**src/rtl/fifo_wr_arb_ctrl.sv**
```systemverilog
// fifo_wr_arb_ctrl
//   Single-clock controller for the DSP FIFO memory. It arbitrates N_REQ write
//   requesters onto the memory's single write port in round-robin order. It
//   also owns the read/write pointers, derives full/empty/fill_count, and
//   provides a synchronous flush plus sticky overflow/underflow flags.
// Ports
//   w_clk, w_rst          clock (rising edge), asynchronous active-high reset
//   req_valid, req_data   per-requester valid and packed data words
//   req_ready             one-hot accept; zero-latency, combinational
//   rd_en, rd_ack         consumer pop request and accept (combinational)
//   flush, clr_err        synchronous pointer clear, sticky error clear
//   mem_w_inc/addr/data   write port of the external memory
//   mem_r_addr            head-entry read address of the external memory
//   full, empty           FIFO status flags
//   fill_count            number of entries stored, 0..F_DEPTH
//   ovf_err, unf_err      sticky error flags
module fifo_wr_arb_ctrl #(
  parameter int unsigned D_SIZE  = 8,
  parameter int unsigned F_DEPTH = 8,
  parameter int unsigned P_SIZE  = 4,
  parameter int unsigned N_REQ   = 2
) (
  input  logic                      w_clk,
  input  logic                      w_rst,
  input  logic [N_REQ-1:0]          req_valid,
  input  logic [N_REQ*D_SIZE-1:0]   req_data,
  output logic [N_REQ-1:0]          req_ready,
  input  logic                      rd_en,
  output logic                      rd_ack,
  input  logic                      flush,
  input  logic                      clr_err,
  output logic                      mem_w_inc,
  output logic [P_SIZE-2:0]         mem_w_addr,
  output logic [D_SIZE-1:0]         mem_w_data,
  output logic [P_SIZE-2:0]         mem_r_addr,
  output logic                      full,
  output logic                      empty,
  output logic [P_SIZE-1:0]         fill_count,
  output logic                      ovf_err,
  output logic                      unf_err
);

  localparam int unsigned A_W  = P_SIZE - 1;
  localparam int unsigned RR_W = (N_REQ > 1) ? $clog2(N_REQ) : 1;
  localparam logic [RR_W-1:0] RR_LAST = RR_W'(N_REQ - 1);

  // Depth must match the address space of the pointers
  if (F_DEPTH != (1 << A_W)) begin : g_depth_check
    $error("fifo_wr_arb_ctrl: F_DEPTH must equal 2**(P_SIZE-1)");
  end

  logic [P_SIZE-1:0] wr_ptr;
  logic [P_SIZE-1:0] rd_ptr;
  logic [RR_W-1:0]   rr_ptr;

  logic              grant_found;
  logic [RR_W-1:0]   grant_idx;
  logic              wr_acc;
  logic              ovf_set;
  logic              unf_set;

  logic [D_SIZE-1:0] req_word [N_REQ];

  // Unpack the flat requester data bus into words
  for (genvar i = 0; i < N_REQ; i++) begin : g_unpack
    assign req_word[i] = req_data[i*D_SIZE +: D_SIZE];
  end

  // Status derived from the pointers; the MSB is the wrap bit
  assign empty      = (wr_ptr == rd_ptr);
  assign full       = (wr_ptr[A_W-1:0] == rd_ptr[A_W-1:0]) &&
                      (wr_ptr[P_SIZE-1] != rd_ptr[P_SIZE-1]);
  assign fill_count = wr_ptr - rd_ptr;
  assign mem_w_addr = wr_ptr[A_W-1:0];
  assign mem_r_addr = rd_ptr[A_W-1:0];

  // Round-robin search starting at rr_ptr, ascending with wrap
  always_comb begin
    int unsigned idx;
    grant_found = 1'b0;
    grant_idx   = '0;
    idx         = 0;
    for (int k = 0; k < N_REQ; k++) begin
      idx = (32'(rr_ptr) + 32'(k)) % N_REQ;
      if (!grant_found && req_valid[RR_W'(idx)]) begin
        grant_found = 1'b1;
        grant_idx   = RR_W'(idx);
      end
    end
  end

  // Reset gating keeps the combinational handshakes quiet while w_rst is high
  assign wr_acc     = grant_found && !full && !flush && !w_rst;
  assign req_ready  = wr_acc ? (N_REQ'(1) << grant_idx) : '0;
  assign mem_w_inc  = wr_acc;
  assign mem_w_data = req_word[grant_idx];
  assign rd_ack     = rd_en && !empty && !flush && !w_rst;

  assign ovf_set = (|req_valid) && full;
  assign unf_set = rd_en && empty;

  // Pointer and priority state; flush overrides any transfer
  always_ff @(posedge w_clk or posedge w_rst) begin
    if (w_rst) begin
      wr_ptr <= '0;
      rd_ptr <= '0;
      rr_ptr <= '0;
    end else if (flush) begin
      wr_ptr <= '0;
      rd_ptr <= '0;
      rr_ptr <= '0;
    end else begin
      if (wr_acc) begin
        wr_ptr <= wr_ptr + P_SIZE'(1);
        rr_ptr <= (grant_idx == RR_LAST) ? '0 : grant_idx + RR_W'(1);
      end
      if (rd_ack) begin
        rd_ptr <= rd_ptr + P_SIZE'(1);
      end
    end
  end

  // Sticky error flags; a new event wins over a clear in the same cycle
  always_ff @(posedge w_clk or posedge w_rst) begin
    if (w_rst) begin
      ovf_err <= 1'b0;
      unf_err <= 1'b0;
    end else begin
      ovf_err <= ovf_set | (ovf_err & ~clr_err);
      unf_err <= unf_set | (unf_err & ~clr_err);
    end
  end

endmodule

```
**config.mk**
```make
export PLATFORM = asap7
export DESIGN_NAME = fifo_wr_arb_ctrl
export DESIGN_NICKNAME = d
export VERILOG_FILES = /design/src/rtl/fifo_wr_arb_ctrl.sv
export SDC_FILE = /design/constraint.sdc
export NUM_CORES = 1
export LEC_CHECK = 0
export ABC_AREA = 1
export BUFFER_PORTS_ARGS = -buffer_cell BUFx4_ASAP7_75t_R
export CAP_MARGIN = 30
export CORE_MARGIN = 1
export CORE_UTILIZATION = 49
export CORNER = BC
export DETAILED_ROUTE_END_ITERATION = 8
export GPL_TIMING_DRIVEN = 0
export HOLD_SLACK_MARGIN = 8.0
export PLACE_DENSITY_LB_ADDON = 0.2
export SETUP_SLACK_MARGIN = 20.0
export SYNTH_ARGS = -nofsm -noshare
export SYNTH_HDL_FRONTEND = slang
export SYNTH_SLANG_ARGS = --single-unit
```
**constraint.sdc**
```tcl
# times in ps, capacitances in fF
create_clock -name w_clk -period 240 [get_ports w_clk]
set_clock_uncertainty 15 [all_clocks]
set_input_delay 24 -clock w_clk [delete_from_list [all_inputs] [get_ports w_clk]]
set_output_delay 24 -clock w_clk [all_outputs]
set_load 1 [all_outputs]
```
==> results.md, run 1 <==
Detailed routing:
- The routed via count is 1,388.
- The number of design-rule violations left by the first detailed-router iteration is 25.
- The ratio of routed vias to standard cells is 5.42.
- Once detail routing completed, the nets flagged for antenna violations numbered 0.
- The first detailed-routing pass ran for 2 iterations.
- The remaining design rule violation count is 0.
- After detailed routing, the total wire length is 364 um.
- Dividing the detail-routed wire length by the instance count gives 1.42 um.

STA:
- Setup repair after global routing could not meet its margin everywhere.
- The aggregate negative setup slack is 0 ps.
- The max-slew headroom at the worst pin is 73.6%.
- The hold slack is 10.2 ps.
- For the pin with the worst max-slew slack, the measured transition is 84.6 ps.
- The ratio of final minimum period to clock period is 94.9%.
- The hold violation count in the final report is 0.
- The maximum achievable frequency is 4.39 GHz.
- Setup slack on the critical path of the routed design comes to 12.2 ps.
- The time the final worst path needs with I/O delays and setup is 228 ps.
- Setup violations remaining at the end of the flow were counted as 0.
- The max-slew violation count came to 0.

Synthesis:
- Synthesis instantiated 22 different standard cells from the library.
- Summed over all instances, the cell type with the most area after synthesis is DFFASRHQNx1.
- Sequential cells were found to cover 28.2% of the synthesized design area.
- The synthesized netlist devotes 26.4% of its cell area to simple gates.
- The dominant combinational cell family by area after synthesis is simple AND/OR/NAND/NOR gates.
- The total standard cell area after synthesis is 14.8 um^2.
- In this run, synthesis produced a sequential element count of 11.
- Sorting the synthesized cells by how often they occur yields INVx1 (27), NOR2x1 (13), DFFASRHQNx1 (11).
- The average size of a mapped cell is 0.116 um^2.
- The most used flip-flop cell after synthesis is DFFASRHQNx1.
- The most common cell in the netlist is INVx1.
- In this run the biggest area consumer among cell types represents 28.2% of the synthesized area.
- The share of flip-flops with an asynchronous set or reset is 100%.
- The synthesized netlist devotes 20.1% of its cell area to compound gates.
- After synthesis, the cell types taking the most area are DFFASRHQNx1 (28%), INVx1 (8.0%), OAI21x1 (7.9%).
- Of the total synthesized cell area, the portion taken by XOR and XNOR cells is 7.69%.
- The instance count of the mapped netlist is 127.
- For this run, the number of Yosys warnings is 1.
- Of the total synthesized cell area, the portion taken by full adders, half adders and majority gates is 2.76%.

Setup path:
- The start of the worst register-to-register path is rd_ptr[0].
- Data arrives at the worst endpoint at 189 ps.
- The worst setup path is launched from a flip-flop.
- The worst setup path is of the flip-flop to output port kind.
- The endpoint kind of the worst setup timing path is an output port.
- Of all nets on the critical path, the largest fanout is 3.
- For the worst flop-to-flop path, the logic depth is 9.
- The internal reg-to-reg setup slack is 36 ps.
- In this run the critical register-to-register path is captured at wr_ptr[0].
- The required time reported for the critical path endpoint is 201 ps.

Clocking:
- The TritonCTS clock tree is done.
- In this run the number of H-tree levels came out at 1.
- The number of buffers on the longest clock path is 2.
- The register clock-pin slew on the reported worst setup and hold paths is 16 ps.
- The total clock buffers created by CTS is 3.
- The root buffer cell chosen for the clock tree is BUFx2.
- The later pin in the worst-skew pair is clocked with a latency of 30 ps.
- For this design, the sink count on the clock tree is 11.

Die:
- The full die area is 56.1 um^2.
- In this run the core area contains 20 standard-cell rows.
- The effective utilization at floorplan is 50.2%.
- The region available for standard cell placement spans 29.5 um^2.
- The floorplan die width is 7.49 um.
- Pin placement for this block handled 49 I/O pins.
- From bottom edge to top edge, the die measures 7.49 um.

GRT:
- Across every metal layer, demand over resource in global routing totals 8.26%.
- The global-route congestion overflow total is 0.
- The number of global-route vias before repair came to 1,378.
- The first global-routing pass estimated 612 um of wire.
- Entering global routing, the biggest net connects 13 pins.

Min path:
- The hold path startpoint is flush.
- The end point of the most critical hold path is rd_ptr[3].
- The number of cells on the worst hold path is 5.
- The path class of the tightest hold or removal check is input pin to flip-flop.

Power and ir drop:
- The leakage power is 15.4 nW.
- The power density relative to cell area is 15,400 nW/um^2.
- IR analysis of the VDD net gives a maximum drop of 10,700 uV.

Finish:
- The number of fillers in the final layout is 141.
- The net count reported at finish is 242.
- The post-route netlist has 51.9% of its cells at a drive strength greater than 1.
- The synthesis-to-finish area growth is 63.8%.
- The diode insertion count for antenna repair is 0.

Place:
- The post-place setup slack is 13.7 ps.
- The final weighted congestion of routability-driven global placement is 0.500.
- Summed over all nets, the half-perimeter wirelength after detailed placement is 271 um.
- During placement, the flow inserted port buffers numbering 47.

Outcome:
- The run finished with clean final reports.

Run:
- The total of max-cap violations is 0.
## cell type report
type                    count  area (um^2)  area share, %
tie cells                  11        0.481           1.99
clock buffers               4        0.292           1.20
repair buffers             75         7.32           30.2
flip-flops and latches     11         4.17           17.2
well taps                  40         1.17           4.82
multi-input cells          77         8.62           35.6
plain buffers               9        0.802           3.31
inverters                  29         1.37           5.66
## registers in the layout, indices dropped and copies added, names as in the netlist
| signal | flops |
|---|---|
| wr_ptr | 4 |
| rr_ptr | 1 |
| rd_ptr | 4 |
| ovf_err | 1 |
| unf_err | 1 |
## metrics by stage
step | cells | cell area, um^2 | util [%] | total power [W]
4_1_cts | 252 | 23.8 | 80.7 | 0.000362
6_report | 256 | 24.2 | 82.2 | 0.000372
5_1_grt | 256 | 24.2 | 82.2 | 0.000384
3_3_place_gp | 224 | 21.2 | 71.9 | 0.000268
3_5_place_dp | 224 | 21.2 | 71.9 | 0.000270
2_1_floorplan | 137 | 15.2 | - | 0.000199
## critical path, cell delays in order, from the launching register on
cell and delay [ps]:
DFFASRHQNx1 48, BUFx3 19, XNOR2x1 20, NAND2x2 12
NOR2x2 11, AOI21x1 15, NAND2x1 12, INVx2 8
BUFx6f 11
## metal layers
layer	wire, um	vias up	track usage [%]
M6	0	0	0
M5	24	2	3.56
M1	-	539	-
M4	37	36	2.90
M2	117	722	16.8
M7	0	-	0
M3	184	89	17.1
## placed cells by master, fill, tap and decap left out, types with 4 or more instances in the layout
master       instances
AND2x2              10
AO21x1              10
AOI21x1              6
BUFx2               17
BUFx3               22
BUFx4               40
BUFx4f               4
BUFx6f               4
DFFASRHQNx1         11
INVx1               25
NAND2x1              9
NOR2x1              13
OAI21x1             10
TIEHIx1             11
## worst max path at each step
| stage | to | slack, ps | startpoint |
|---|---|---|---|
| 2_1_floorplan | fill_count[3] | 41 | rd_ptr[0] |
| 3_3_place_gp | req_ready[0] | 16 | w_rst |
| 3_5_place_dp | req_ready[0] | 14 | w_rst |
| 4_1_cts | fill_count[3] | 11 | wr_ptr[0] |
| 5_1_grt | req_ready[0] | 6 | rd_ptr[0] |
| 6_report | req_ready[0] | 12 | rd_ptr[0] |
## kinds of logic after synthesis
kind of cell,count (synthesis)
AND/OR/NAND/NOR,40
other,1
AO/OA/AOI/OAI,28
buffers and inverters,38
XOR/XNOR,7
adder cells (fa/ha/maj),2
flip-flops,11
## power breakdown
group | internal (W) | switching [W]
Clock | 0.0000221 | 0.0000250
Sequential | 0.0000601 | 0.00000665
Combinational | 0.000145 | 0.000113
## timing repair
action	in CTS	in global routing
setup endpoints to repair	8	8
hold buffers	6	0
pin swaps	9	6
endpoints found under the hold margin	20	0
setup buffers	18	4
gates resized for setup	10	3
No activity file was read; power rests on OpenSTA's default activity.
==> run 2, diff against run 1 <==
CORE_UTILIZATION = 46   (was 49)
REMOVE_ABC_BUFFERS = 1   (was not set)
==> results.md, run 2 (synthesis gave the netlist of run 1 again) <==
Finish:
- The area of combinational cells with multiple inputs was 8.63 um^2 (was 8.62 um^2).
- The synthesis-to-finish area growth is 63.2% (was 63.8%).
- The area of all placed cells without fillers is 24.1 um^2 (was 24.2 um^2).
- The most frequent standard cell in the layout excluding fill and tap cells is BUFx4 (unchanged).
- The diode insertion count for antenna repair is 0 (unchanged).
- Most used cells in the layout excluding fill and tap cells: BUFx4 (40), BUFx3 (29), INVx1 (24) (was BUFx4 (40), INVx1 (25), BUFx3 (22)).
- The net count reported at finish came to 240 (was 242).
- The number of fillers in the final layout is 141 (unchanged).
- Top Registers: rd_ptr (4), wr_ptr (4) (unchanged).
- The end-of-flow core utilization came to 79.6% (was 82.2%).
- The ratio of cells with drive above 1 in the final layout is 52.3% (was 51.9%).
- The sequential cell area in the final layout is 4.17 um^2 (unchanged).

Detailed routing:
- The routed via count is 1,404 (was 1,388).
- The number of design-rule violations left by the first detailed-router iteration is 11 (was 25).
- The average routed wire per standard cell is 1.50 um (was 1.42 um).
- The sum of routed wire length over all layers is 382 um (was 364 um).
- The ratio of routed vias to standard cells is 5.53 (was 5.42).
- The number of routed nets with antenna violations came to 0 (unchanged).
- The remaining design rule violation count came to 0 (unchanged).
- The number of search-and-repair iterations in the first detailed-routing pass came to 2 (unchanged).

Setup path:
- The depth of the most critical reg-to-reg path is 9 (unchanged).
- The kind of launch point of the worst setup path is a flip-flop (unchanged).
- Cell-by-cell listing of the critical path: XNOR2x1 > NAND2x2 > NOR2x2 > AOI21x1 > NAND2x1 > INVx2 > BUFx6f (was BUFx3 > XNOR2x1 > NAND2x2 > NOR2x2 > AOI21x1 > NAND2x1 > INVx2 > BUFx6f).
- The endpoint kind of the worst setup timing path is an output port (unchanged).
- The maximum fanout along the worst path is 3 (unchanged).
- The critical path depth is 7 (was 8).
- The reg-to-reg endpoint is rd_ptr[3] (was wr_ptr[0]).
- The critical path class was flip-flop to output port (unchanged).
- The count of buffer and inverter cells on the critical path is 2 (was 3).
- The capturing element of the worst setup path is req_ready[0] (unchanged).
- The dominant delay contributor by cell family on the critical path was flip-flops (unchanged).
- The slowest cell on the critical path is DFFASRHQNx1 (unchanged).
- The start of the worst register-to-register path is wr_ptr[0] (was rd_ptr[0]).
- The startpoint of the worst setup timing path was wr_ptr[0] (was rd_ptr[0]).
- The internal reg-to-reg setup slack is 22 ps (was 36 ps).
- The required time reported for the critical path endpoint is 201 ps (about the same).
- The data arrival time at the worst-slack endpoint is 191 ps (was 189 ps).
- The critical path's largest stage delay is 59 ps (was 48 ps).

Clocking:
- The count of clock tree sinks came to 11 (unchanged).
- The total clock buffers created by CTS was 3 (unchanged).
- The clock latency reported for the late side of the worst-skew pair was 30 ps (about the same).
- The register clock-pin slew on the reported worst setup and hold paths is 17 ps (was 16 ps).
- The TritonCTS clock tree is done (unchanged).
- The number of buffers on the longest clock path is 2 (unchanged).
- The H-tree depth is 1 (unchanged).
- The master cell of the clock root buffer is BUFx2 (unchanged).

Power and ir drop:
- The internal power is 0.000227 W (about the same).
- The relative contribution of the clock network to total power is 12.6% (was 12.7%).
- The leakage power is 15.5 nW (was 15.4 nW).
- The net switching power figure came to 0.000148 W (was 0.000145 W).
- The fraction of power spent switching nets is 39.5% (was 39.0%).
- The total power is 0.000376 W (was 0.000372 W).
- The power density relative to cell area is 15,600 nW/um^2 (was 15,400 nW/um^2).
- The peak supply drop is 10,200 uV (was 10,700 uV).
- The proportion of power drawn by combinational gates came to 68.4% (was 69.4%).
- The share of power burned in registers is 19.0% (was 17.9%).

STA:
- The ratio of final minimum period to clock period was 95.8% (was 94.9%).
- The setup slack after layout is 10.1 ps (was 12.2 ps).
- The worst-margin pin slew came to 81.0 ps (was 84.6 ps).
- The max-slew violation count was 0 (unchanged).
- RSZ-0062 raised after global routing: true (unchanged).
- The number of setup violations in the final report is 0 (unchanged).
- The max-slew headroom at the worst pin was 74.7% (was 73.6%).
- The hold violation count in the final report came to 0 (unchanged).
- The time the final worst path needs with I/O delays and setup was 230 ps (was 228 ps).
- The aggregate negative setup slack came to 0 ps (unchanged).
- The maximum achievable frequency is 4.35 GHz (was 4.39 GHz).

Die:
- The y dimension of the die is 7.67 um (was 7.49 um).
- The core region area is 30.3 um^2 (was 29.5 um^2).
- The full die area is 58.8 um^2 (was 56.1 um^2).
- The total number of placement rows was 20 (unchanged).
- The floorplan die width is 7.67 um (was 7.49 um).
- The number of top-level pins came to 49 (unchanged).
- The effective utilization at floorplan is 48.8% (was 50.2%).

Min path:
- The class of the tightest hold or removal check is input pin to asynchronous set/reset pin (was input pin to flip-flop).

GRT:
- The number of global-route vias before repair was 1,387 (was 1,378).
- The overall routing resource usage came to 8.17% (was 8.26%).
- The largest net degree at the start of global routing is 13 (unchanged).
- The first-pass GRT wire length came to 613 um (was 612 um).
- The global-route congestion overflow total was 0 (unchanged).

Place:
- The HPWL after detailed placement is 275 um (was 271 um).
- The post-place setup slack is 14.1 ps (was 13.7 ps).
- The total cell area at the placement stage is 20.5 um^2 (was 21.2 um^2).
- The number of buffers inserted by port buffering was 48 (was 47).
- The final weighted congestion of routability-driven global placement came to 0.495 (was 0.500).

Run:
- The total of max-cap violations came to 0 (unchanged).

Outcome:
- Status: finished, final reports clean (unchanged).
==> run 2: cell types whose count changed in the layout (fill, tap and decap cells not counted), sizes merged <==
cell / change
BUF: -2
==> run 2: worst min-delay path, delay by kind of cell <==
kind,cells,cell delay [ps]
buffers and inverters,3,59
==> run 2: through the flow <==
step / hold slack (ps) / std cells
final: 10.3 / 254
after global routing: 10.4 / 254
after CTS: 11.2 / 244
after detailed placement: 23.9 / 216
after global placement: 23.1 / 216
after floorplan: 9.80 / 128
==> run 2: what timing repair did <==
action                                  in CTS  in global routing
endpoints found under the setup margin      16                 16
hold buffers                                 5                  0
pin swaps                                   11                  7
hold endpoints to repair                    16                  0
gates resized for setup                     13                  4
setup buffers                               19                 10
==> run 2: final cells by class <==
type | instances | area share [%]
Clock buffer | 4 | 1.21
Inverter | 29 | 5.74
Multi-Input combinational cell | 77 | 35.8
Sequential cell | 11 | 17.3
Tap cell | 40 | 4.83
Tie cell | 11 | 1.99
Timing Repair Buffer | 82 | 33.2
==> run 2: routing by layer <==
metal | routed length [um] | GRT usage, % | vias up
M1 | - | - | 535
M2 | 115 | 15.6 | 727
M3 | 192 | 17.2 | 101
M4 | 35 | 2.61 | 41
M5 | 39 | 4.47 | 0
M6 | 0 | 0 | 0
M7 | 0 | 0 | -
==> run 2: worst min path at each step <==
stage / startpoint / slack (ps) / depth (start not counted) / end
after CTS: w_rst / 11 / 3 / ovf_err
after global routing: w_rst / 10 / 3 / ovf_err
final: w_rst / 10 / 3 / ovf_err
after global placement: rr_ptr / 23 / 1 / rr_ptr
after detailed placement: rr_ptr / 24 / 1 / rr_ptr
after floorplan: w_rst / 10 / 1 / ovf_err
==> run 2: power groups by stage <==
stage	Combinational, W	Clock (W)	Sequential, W
2_1_floorplan	0.000109	0	0.0000735
3_3_place_gp	0.000178	0	0.0000752
3_5_place_dp	0.000181	0	0.0000754
4_1_cts	0.000240	0.0000471	0.0000705
5_1_grt	0.000267	0.0000505	0.0000717
6_report	0.000257	0.0000475	0.0000712
==> run 3, diff against run 2 <==
ABC_AREA = not set   (was 1)
==> results.md, run 3 <==
Finish:
- Most used cells in the layout excluding fill and tap cells: BUFx4 (40), INVx1 (13), AO21x1 (12) (was BUFx4 (40), BUFx3 (29), INVx1 (24)).
- The most frequent standard cell in the layout excluding fill and tap cells was BUFx4 (unchanged).
- The area of all placed cells without fillers came to 21.5 um^2 (was 24.1 um^2).
- The diode insertion count for antenna repair is 0 (unchanged).
- The net count reported at finish was 206 (was 240).
- Top Registers: rd_ptr (4), wr_ptr (4) (unchanged).
- The number of fillers in the final layout is 146 (was 141).
- The ratio of cells with drive above 1 in the final layout is 57.2% (was 52.3%).
- The synthesis-to-finish area growth is 66.5% (was 63.2%).

GRT:
- The global-route congestion overflow total came to 0 (unchanged).
- The largest net degree at the start of global routing is 12 (was 13).
- The number of global-route vias before repair is 1,265 (was 1,387).
- The overall routing resource usage came to 8.28% (was 8.17%).
- The first-pass GRT wire length is 546 um (was 613 um).

Clocking:
- The H-tree depth is 1 (unchanged).
- The master cell of the clock root buffer is BUFx2 (unchanged).
- The register clock-pin slew on the reported worst setup and hold paths is 18 ps (was 17 ps).
- The total clock buffers created by CTS is 3 (unchanged).
- The number of buffers on the longest clock path is 2 (unchanged).
- The TritonCTS clock tree is done (unchanged).
- The count of clock tree sinks is 11 (unchanged).
- The clock latency reported for the late side of the worst-skew pair is 31 ps (was 30 ps).

STA:
- The setup slack after layout was 1.02 ps (was 10.1 ps).
- RSZ-0062 raised after global routing: true (unchanged).
- The maximum achievable frequency is 4.18 GHz (was 4.35 GHz).
- The max-slew headroom at the worst pin is 78.1% (was 74.7%).
- The max-slew violation count was 0 (unchanged).
- The hold violation count in the final report came to 0 (unchanged).
- The aggregate negative setup slack is 0 ps (unchanged).
- The time the final worst path needs with I/O delays and setup is 239 ps (was 230 ps).
- The number of setup violations in the final report is 0 (unchanged).
- The worst-margin pin slew is 70.1 ps (was 81.0 ps).
- The hold slack is 11.2 ps (was 10.3 ps).
- The ratio of final minimum period to clock period was 99.6% (was 95.8%).

Synthesis:
- The top-area cell type share of the netlist area is 32.3% (was 28.2%).
- The most used flip-flop cell after synthesis is DFFASRHQNx1 (unchanged).
- The number of warnings issued by yosys is 1 (unchanged).
- The total standard cell area after synthesis is 12.9 um^2 (was 14.8 um^2).
- The most common cell in the netlist is INVx1 (unchanged).
- The biggest area consumer among synthesized cells is DFFASRHQNx1 (unchanged).
- The number of register bits inferred by synthesis is 11 (unchanged).
- The average size of a mapped cell is 0.123 um^2 (was 0.116 um^2).
- The share of flip-flops with an asynchronous set or reset was 100% (unchanged).
- The number of distinct library cells after synthesis came to 29 (was 22).
- The sequential share of the synthesized area is 32.3% (was 28.2%).
- Post-synth top cells: INVx1 (14), AO21x1 (12), DFFASRHQNx1 (11), AND2x2 (8), BUFx2 (8) (was INVx1 (27), NOR2x1 (13), DFFASRHQNx1 (11)).
- Top area cells in the synthesized netlist: DFFASRHQNx1 (32%), AO21x1 (8.1%), AND2x2 (5.4%) (was DFFASRHQNx1 (28%), INVx1 (8.0%), OAI21x1 (7.9%)).
- The instance count of the mapped netlist came to 105 (was 127).

Setup path:
- The count of buffer and inverter cells on the critical path is 2 (unchanged).
- The kind of launch point of the worst setup path is a flip-flop (unchanged).
- The slowest cell on the critical path is DFFASRHQNx1 (unchanged).
- The data arrival time at the worst-slack endpoint is 200 ps (was 191 ps).
- The maximum fanout along the worst path is 5 (was 3).
- The endpoint kind of the worst setup timing path was an output port (unchanged).
- The required time reported for the critical path endpoint is 201 ps (about the same).
- Cell-by-cell listing of the critical path: INVx2 > NAND2x2 > FAx1 > FAx1 > XNOR2x2 > BUFx6f (was XNOR2x1 > NAND2x2 > NOR2x2 > AOI21x1 > NAND2x1 > INVx2 > BUFx6f).
- The critical path's largest stage delay is 58 ps (was 59 ps).
- The dominant delay contributor by cell family on the critical path is flip-flops (unchanged).
- The cell that appears most often on the critical path is FAx1.
- The critical path class is flip-flop to output port (unchanged).

Run:
- The total of max-cap violations is 0 (unchanged).

Detailed routing:
- The ratio of routed vias to standard cells is 5.61 (was 5.53).
- The remaining design rule violation count was 0 (unchanged).
- The sum of routed wire length over all layers was 346 um (was 382 um).
- The average routed wire per standard cell is 1.59 um (was 1.50 um).
- The number of routed nets with antenna violations is 0 (unchanged).
- The number of design-rule violations left by the first detailed-router iteration is 26 (was 11).
- The routed via count was 1,224 (was 1,404).
- The number of search-and-repair iterations in the first detailed-routing pass is 2 (unchanged).

Place:
- The post-place setup slack is 5.19 ps (was 14.1 ps).
- The final weighted congestion of routability-driven global placement is 0.511 (was 0.495).
- The total cell area at the placement stage is 18.6 um^2 (was 20.5 um^2).
- The HPWL after detailed placement is 254 um (was 275 um).
- The number of buffers inserted by port buffering is 48 (unchanged).

Power and ir drop:
- The peak supply drop is 5050 uV (was 10,200 uV).
- The power density relative to cell area is 10,400 nW/um^2 (was 15,600 nW/um^2).
- The leakage power is 14.1 nW (was 15.5 nW).
- The total power is 0.000224 W (was 0.000376 W).

Die:
- The y dimension of the die came to 7.30 um (was 7.67 um).
- The full die area is 53.3 um^2 (was 58.8 um^2).
- The number of top-level pins is 49 (unchanged).
- The effective utilization at floorplan came to 48.1% (was 48.8%).
- The floorplan die width is 7.30 um (was 7.67 um).
- The core region area was 26.9 um^2 (was 30.3 um^2).
- The total number of placement rows is 19 (was 20).

Min path:
- The class of the tightest hold or removal check is input pin to flip-flop (was input pin to asynchronous set/reset pin).

Outcome:
- Status: finished, final reports clean (unchanged).
==> run 3: final cells by class <==
type,instances,area (um^2),share of cell area [%]
multi-input combinational,68,7.36,34.2
timing repair buffer,70,7.12,33.1
sequential,11,4.17,19.4
tap,38,1.11,5.15
inverter,16,0.816,3.80
tie,11,0.481,2.24
clock buffer,4,0.452,2.10
==> run 3: power breakdown <==
group / switching [W] / leakage, nW / internal, W
clock network: 0.0000258 / 0.359 / 0.0000447
registers: 0.00000391 / 1.14 / 0.0000463
logic: 0.0000397 / 12.6 / 0.0000638
total: 0.0000694 / 14.1 / 0.000155
==> run 3: metrics by stage <==
stage,std cells,utilization (%)
floorplan,106,-
global route,218,80.0
detailed placement,192,69.3
CTS,214,77.5
global placement,192,69.3
finish,218,80.0
==> run 3: what timing repair did <==
action | 4_1_cts | 5_1_grt
hold endpoints to repair | 17 | 0
setup endpoints to repair | 10 | 11
gates resized for setup | 13 | 10
pin swaps | 7 | 3
hold buffers | 9 | 0
setup buffers | 9 | 4
==> run 3: path summary, 6_finish.rpt <==
check	slack (ps)	depth (start not counted)	end	from
setup / recovery	1	6	fill_count[3]	rd_ptr[0]
hold / removal	11	4	ovf_err	clr_err
setup reg to reg	13	7	wr_ptr[2]	rd_ptr[1]
hold reg to reg	24	1	ovf_err	ovf_err
max in group asynchronous	182	3	wr_ptr[3]	w_rst
min in group asynchronous	12	3	wr_ptr[1]	w_rst
==> run 3: cells by family after synthesis <==
kind of cell,Yosys count,share of synthesized area (%)
adders and majority gates,2,3.16
other,1,0.339
and+or+nand+nor,37,26.6
xor gates and xnor gates,6,7.56
DFF,11,32.3
buffers and inverters,25,11.9
AOI/OAI and AO/OA,23,18.2
==> run 3: worst reg2reg max path: stages (launching register included) <==
cell and delay [ps]:
DFFASRHQNx1 56, XOR2x2 30, OR4x2 42, BUFx6f 20, INVx5 5, BUFx3 11
OR4x1 13, AND3x2 21
==> run 3: per-layer routing <==
layer / routed length [um] / vias up / GRT usage [%]
M5: 28 / 0 / 4.40
M4: 41 / 34 / 3.98
M1: - / 476 / -
M2: 109 / 621 / 15.7
M3: 166 / 93 / 16.7
M7: 0 / - / 0
M6: 0 / 0 / 0
